`src/rtl/sp_fifo_ctrl.sv`:
```
// FIFO controller that drives an external single-port RAM.
// Optional sticky overflow/underflow flags are added when SP_FIFO_CTRL_ERR_FLAG_EN is defined.
module sp_fifo_ctrl #(
    parameter int unsigned DATA_WIDTH    = 8,
    parameter int unsigned ADDRESS_WIDTH = 10,
    parameter int unsigned MEMORY_DEPTH  = 1024
) (
    input  logic                     clk,
    input  logic                     reset,
    input  logic                     push,
    input  logic [DATA_WIDTH-1:0]    push_data,
    output logic                     push_ready,
    input  logic                     pop,
    output logic [DATA_WIDTH-1:0]    pop_data,
    output logic                     pop_valid,
    output logic                     full,
    output logic                     empty,
    output logic [ADDRESS_WIDTH:0]   count,
    output logic [ADDRESS_WIDTH-1:0] ram_address,
    output logic [DATA_WIDTH-1:0]    ram_data_in,
    output logic                     ram_wr,
    output logic                     ram_rd,
    input  logic [DATA_WIDTH-1:0]    ram_out
`ifdef SP_FIFO_CTRL_ERR_FLAG_EN
    ,
    output logic                     overflow,
    output logic                     underflow
`endif
);

    localparam logic [ADDRESS_WIDTH-1:0] PtrLast   = ADDRESS_WIDTH'(MEMORY_DEPTH - 1);
    localparam logic [ADDRESS_WIDTH-1:0] PtrOne    = ADDRESS_WIDTH'(1);
    localparam logic [ADDRESS_WIDTH:0]   CountFull = (ADDRESS_WIDTH + 1)'(MEMORY_DEPTH);
    localparam logic [ADDRESS_WIDTH:0]   CountOne  = (ADDRESS_WIDTH + 1)'(1);

    typedef enum logic [1:0] {StIdle, StWrite, StRead} state_e;

    state_e                   r_state;
    logic [ADDRESS_WIDTH-1:0] r_rd_ptr;
    logic [ADDRESS_WIDTH-1:0] r_wr_ptr;

    state_e                   w_state_next;
    logic [ADDRESS_WIDTH-1:0] w_rd_ptr_next;
    logic [ADDRESS_WIDTH-1:0] w_wr_ptr_next;
    logic [ADDRESS_WIDTH:0]   w_count_next;
    logic                     w_full_next;
    logic                     w_empty_next;
    logic [DATA_WIDTH-1:0]    w_pop_data_next;
    logic                     w_pop_valid_next;
    logic [ADDRESS_WIDTH-1:0] w_ram_address_next;
    logic [DATA_WIDTH-1:0]    w_ram_data_in_next;
    logic                     w_ram_wr_next;
    logic                     w_ram_rd_next;
    logic                     w_pop_accept;

    // Pop wins over a simultaneous push; the push waits for the next idle cycle.
    assign w_pop_accept = (r_state == StIdle) && pop && !empty;
    assign push_ready   = (r_state == StIdle) && !full && !(pop && !empty);

    always_comb begin
        w_state_next       = r_state;
        w_rd_ptr_next      = r_rd_ptr;
        w_wr_ptr_next      = r_wr_ptr;
        w_count_next       = count;
        w_pop_data_next    = pop_data;
        w_pop_valid_next   = 1'b0;
        w_ram_address_next = ram_address;
        w_ram_data_in_next = ram_data_in;
        w_ram_wr_next      = 1'b0;
        w_ram_rd_next      = 1'b0;

        case (r_state)
            StIdle: begin
                if (w_pop_accept) begin
                    w_state_next       = StRead;
                    w_ram_address_next = r_rd_ptr;
                    w_ram_rd_next      = 1'b1;
                end else if (push && push_ready) begin
                    w_state_next       = StWrite;
                    w_ram_address_next = r_wr_ptr;
                    w_ram_data_in_next = push_data;
                    w_ram_wr_next      = 1'b1;
                end
            end
            StWrite: begin
                w_state_next  = StIdle;
                w_wr_ptr_next = (r_wr_ptr == PtrLast) ? '0 : r_wr_ptr + PtrOne;
                w_count_next  = count + CountOne;
            end
            StRead: begin
                w_state_next     = StIdle;
                w_pop_data_next  = ram_out;
                w_pop_valid_next = 1'b1;
                w_rd_ptr_next    = (r_rd_ptr == PtrLast) ? '0 : r_rd_ptr + PtrOne;
                w_count_next     = count - CountOne;
            end
            default: begin
                w_state_next = StIdle;
            end
        endcase

        w_full_next  = (w_count_next == CountFull);
        w_empty_next = (w_count_next == '0);
    end

    always_ff @(posedge clk) begin
        if (reset) begin
            r_state     <= StIdle;
            r_rd_ptr    <= '0;
            r_wr_ptr    <= '0;
            count       <= '0;
            full        <= 1'b0;
            empty       <= 1'b1;
            pop_data    <= '0;
            pop_valid   <= 1'b0;
            ram_address <= '0;
            ram_data_in <= '0;
            ram_wr      <= 1'b0;
            ram_rd      <= 1'b0;
        end else begin
            r_state     <= w_state_next;
            r_rd_ptr    <= w_rd_ptr_next;
            r_wr_ptr    <= w_wr_ptr_next;
            count       <= w_count_next;
            full        <= w_full_next;
            empty       <= w_empty_next;
            pop_data    <= w_pop_data_next;
            pop_valid   <= w_pop_valid_next;
            ram_address <= w_ram_address_next;
            ram_data_in <= w_ram_data_in_next;
            ram_wr      <= w_ram_wr_next;
            ram_rd      <= w_ram_rd_next;
        end
    end

`ifdef SP_FIFO_CTRL_ERR_FLAG_EN
    // Sticky until reset.
    always_ff @(posedge clk) begin
        if (reset) begin
            overflow  <= 1'b0;
            underflow <= 1'b0;
        end else begin
            if ((r_state == StIdle) && push && full) begin
                overflow <= 1'b1;
            end
            if ((r_state == StIdle) && pop && empty) begin
                underflow <= 1'b1;
            end
        end
    end
`endif

endmodule

```
`config.mk`:
```
export PLATFORM = asap7
export DESIGN_NAME = sp_fifo_ctrl
export DESIGN_NICKNAME = d
export VERILOG_FILES = /design/src/rtl/sp_fifo_ctrl.sv
export SDC_FILE = /design/constraint.sdc
export NUM_CORES = 1
export LEC_CHECK = 0
export BUFFER_PORTS_ARGS = -buffer_cell BUFx2_ASAP7_75t_R
export CORE_MARGIN = 1.2
export CORE_UTILIZATION = 53
export CORNER = BC
export DETAILED_ROUTE_END_ITERATION = 8
export GPL_TIMING_DRIVEN = 0
export PLACE_DENSITY = 0.75
export SLEW_MARGIN = 20
export SYNTH_ARGS = -nofsm -noshare
export SYNTH_HDL_FRONTEND = slang
export SYNTH_SLANG_ARGS = --single-unit
```
`constraint.sdc`:
```
# times in ps, capacitances in fF
create_clock -name clk -period 380 [get_ports clk]
set_input_delay 0 -clock clk [delete_from_list [all_inputs] [get_ports clk]]
set_output_delay 0 -clock clk [all_outputs]
set_load 2 [all_outputs]
```
==> results.tsv <==
metric	value	unit
cts_sinks	64	
synthCells	370	
regToRegStartpoint	r_state[1]	
max_clock_freq	3.18	GHz
slew_violations	0	
core_area	87.2	um^2
finalSetupTns	0	ps
synth.largest_area_cell	DFFHQNx1	
async_reset_ff_share	0	%
avgSynthCellArea	0.131	um^2
clk_latency	46	ps
drtIter0Drc	73	
nets	493	
fin_crit_sh	82.7	%
pwr-share-comb	34.5	%
yosysUniqueCellTypes	42	
min_period	314	ps
min_path_cells	4	
worst-path-stages	11	
cp-endpoint	full	
crit_type	reg -> reg	
synth_commonest_cells	DFFHQNx1 (64), INVx1 (47), AND3x1 (31)	
skew	4.08	ps
wl_per_cell	1.87	um
p_sw	0.263	mW
area_delta_synth_final	22.3	%
power_density	14400	nW/um^2
antenna_cells	0	
pwr-share-seq	37.2	%
cts_tree	built	
wl_m3	450	um
start_util	55.7	%
worst-path-buf-inv	3	
rsz0062_at_grt	false	
ir_drop	0.00554	V
maxCapViolations	0	
vias	3693	
crit_start	r_state[1]	
dr.pass1.iters	4	
worst-path-max-fanout	10	
rr_endpoint	full	
startpoint_type	register	
critPathMaxStageDelay	54	ps
intPower	0.596	mW
clockBufferDepth	2	
dp_hpwl	728	um
post-route-drc-count	0	
grt_usage	8.38	%
status	finished, final reports clean	
pwr-share-clk	28.3	%
die_height	12.0	um
dieArea	143	um^2
ys_ff_latch	64	
power.share.switching	30.6	%
required	417	ps
path_clk_slew	24	ps
yosysWarnings	1	
yosys-top-cells-area	DFFHQNx1 (38%), AND3x1 (5.6%), OA211x2 (5.3%)	
tightestPinTransition	60.3	ps
cts_setup_buffers	0	
path_delay_family	simple AND/OR/NAND/NOR gates	
grt_pass1_wl	1600	um
cp-end-kind	register	
synthMostInstantiatedCell	DFFHQNx1	
reg2reg_setup_slack	66	ps
grt_pass1_vias	3264	
p_leak	39.1	nW
whs	2.42	ps
finalHoldViolCount	0	
rows	34	
hold_path_class	in -> reg	
crit_slowest_cell	DFFHQNx1	
cts_root_buf	BUFx2	
numCtsBuffers	9	
setup_violations	0	
ff2ff_path_depth	11	
syn_area	48.6	um^2
die_w	12.0	um
path_cells	INVx2 > NAND2x1 > INVx3 > FAx1 > BUFx2 > OA31x2 > OA21x2 > AO21x1 > XNOR2x2 > AND4x1 > AND5x2	
port_buffers	62	
critPathArrivalTime	351	ps
synthDominantCellAreaShare	38.4	%
vias_per_cell	6.79	
cts_resized	0	
grt_max_degree	12	
ant_nets	0	
hold_buffers	21	
wl_m4	108	um
num_io_pins	63	
drive_above_1_share	48.5	%
gp_congestion	0.553	
totalWireLength	1020	um
m2_length	432	um
max_slew_margin	81.2	%
htreeDepth	3	
synth_fp_nets	391	
synth-seq-area-share	38.4	%
synth_top_flop_cell	DFFHQNx1	
grt-ovfl-total	0	
## worst min path at each step
stage	to	from
after global routing	ram_data_in[6]	push_data[6]
final	pop_data[4]	ram_out[4]
after CTS	ram_data_in[5]	push_data[5]
after floorplan	count[10]	reset
after detailed placement	count[10]	reset
after global placement	count[10]	reset
## metrics by stage
stage               power, mW  utilization (%)  setup slack (ps)  std cells  area [um^2]
CTS                     0.858             67.5              68.4        536         58.9
global route            0.883             68.1              54.9        544         59.4
detailed placement      0.619             63.2              67.5        500         55.1
floorplan               0.560                -              93.0        370         48.6
finish                  0.859             68.1              65.7        544         59.4
global placement        0.618             63.2              66.0        500         55.1
## logic make-up (layout without fill, tap and decap cells)
logic type | count (synthesis) | count (layout) | synth area share [%]
AOI/OAI and AO/OA | 75 | 75 | 19.3
xor gates and xnor gates | 17 | 17 | 5.64
and+or+nand+nor | 138 | 138 | 26.7
adders and majority gates | 1 | 1 | 0.420
buffers and inverters | 75 | 181 | 9.54
DFF | 64 | 64 | 38.4
## state kept, by name, indices dropped and copies added, names as in the netlist, 2 cells and up
name and count:
r_rd_ptr 10, r_state 2, count 11, ram_address 10
pop_data 8, ram_data_in 8, r_wr_ptr 10
## metal layers
layer / global-route usage [%] / part of all wire, % / vias to the layer above
M1: - / - / 1471
M2: 21.2 / 42 / 1947
M3: 15.1 / 44 / 245
M4: 2.27 / 11 / 30
M5: 2.51 / 2.6 / 0
M6: 0 / 0 / 0
M7: 0 / 0 / -
## worst reg2reg max path, delay by kind of cell (launching register included)
family | cells | stage delay (ps)
AO/OA/AOI/OAI | 3 | 56
XOR/XNOR | 1 | 24
adder cells (fa/ha/maj) | 1 | 21
buffers and inverters | 3 | 64
flip-flops | 1 | 54
AND/OR/NAND/NOR | 3 | 88
## placed cells by master (no fill, tap or decap), drive strengths merged, types with 4 or more instances in the layout
master / n
AND2: 17
AND3: 32
AND4: 8
AO21: 6
AO221: 10
AO32: 4
BUF: 130
DFFHQN: 64
INV: 51
NAND2: 14
NOR2: 20
OA21: 16
OA211: 22
OAI21: 6
OR2: 14
OR3: 21
OR5: 4
XNOR2: 9
XOR2: 8
## power groups by stage
stage | logic [mW] | registers (mW) | clock network (mW)
3_3_place_gp | 0.288 | 0.330 | 0
6_report | 0.296 | 0.319 | 0.243
2_1_floorplan | 0.233 | 0.327 | 0
5_1_grt | 0.310 | 0.321 | 0.253
3_5_place_dp | 0.289 | 0.330 | 0
4_1_cts | 0.295 | 0.319 | 0.243
## layout make-up
class                           count  area, um^2
Sequential cell                    64        18.7
Clock inverter                      1       0.102
Buffer                             25        2.38
Inverter                           50        2.26
Multi-Input combinational cell    231        25.3
Timing Repair Buffer               91        6.63
Clock buffer                       14        2.11
Tap cell                           68        1.98
Fill cell                         438        27.8
No activity file was read; power rests on OpenSTA's default activity.
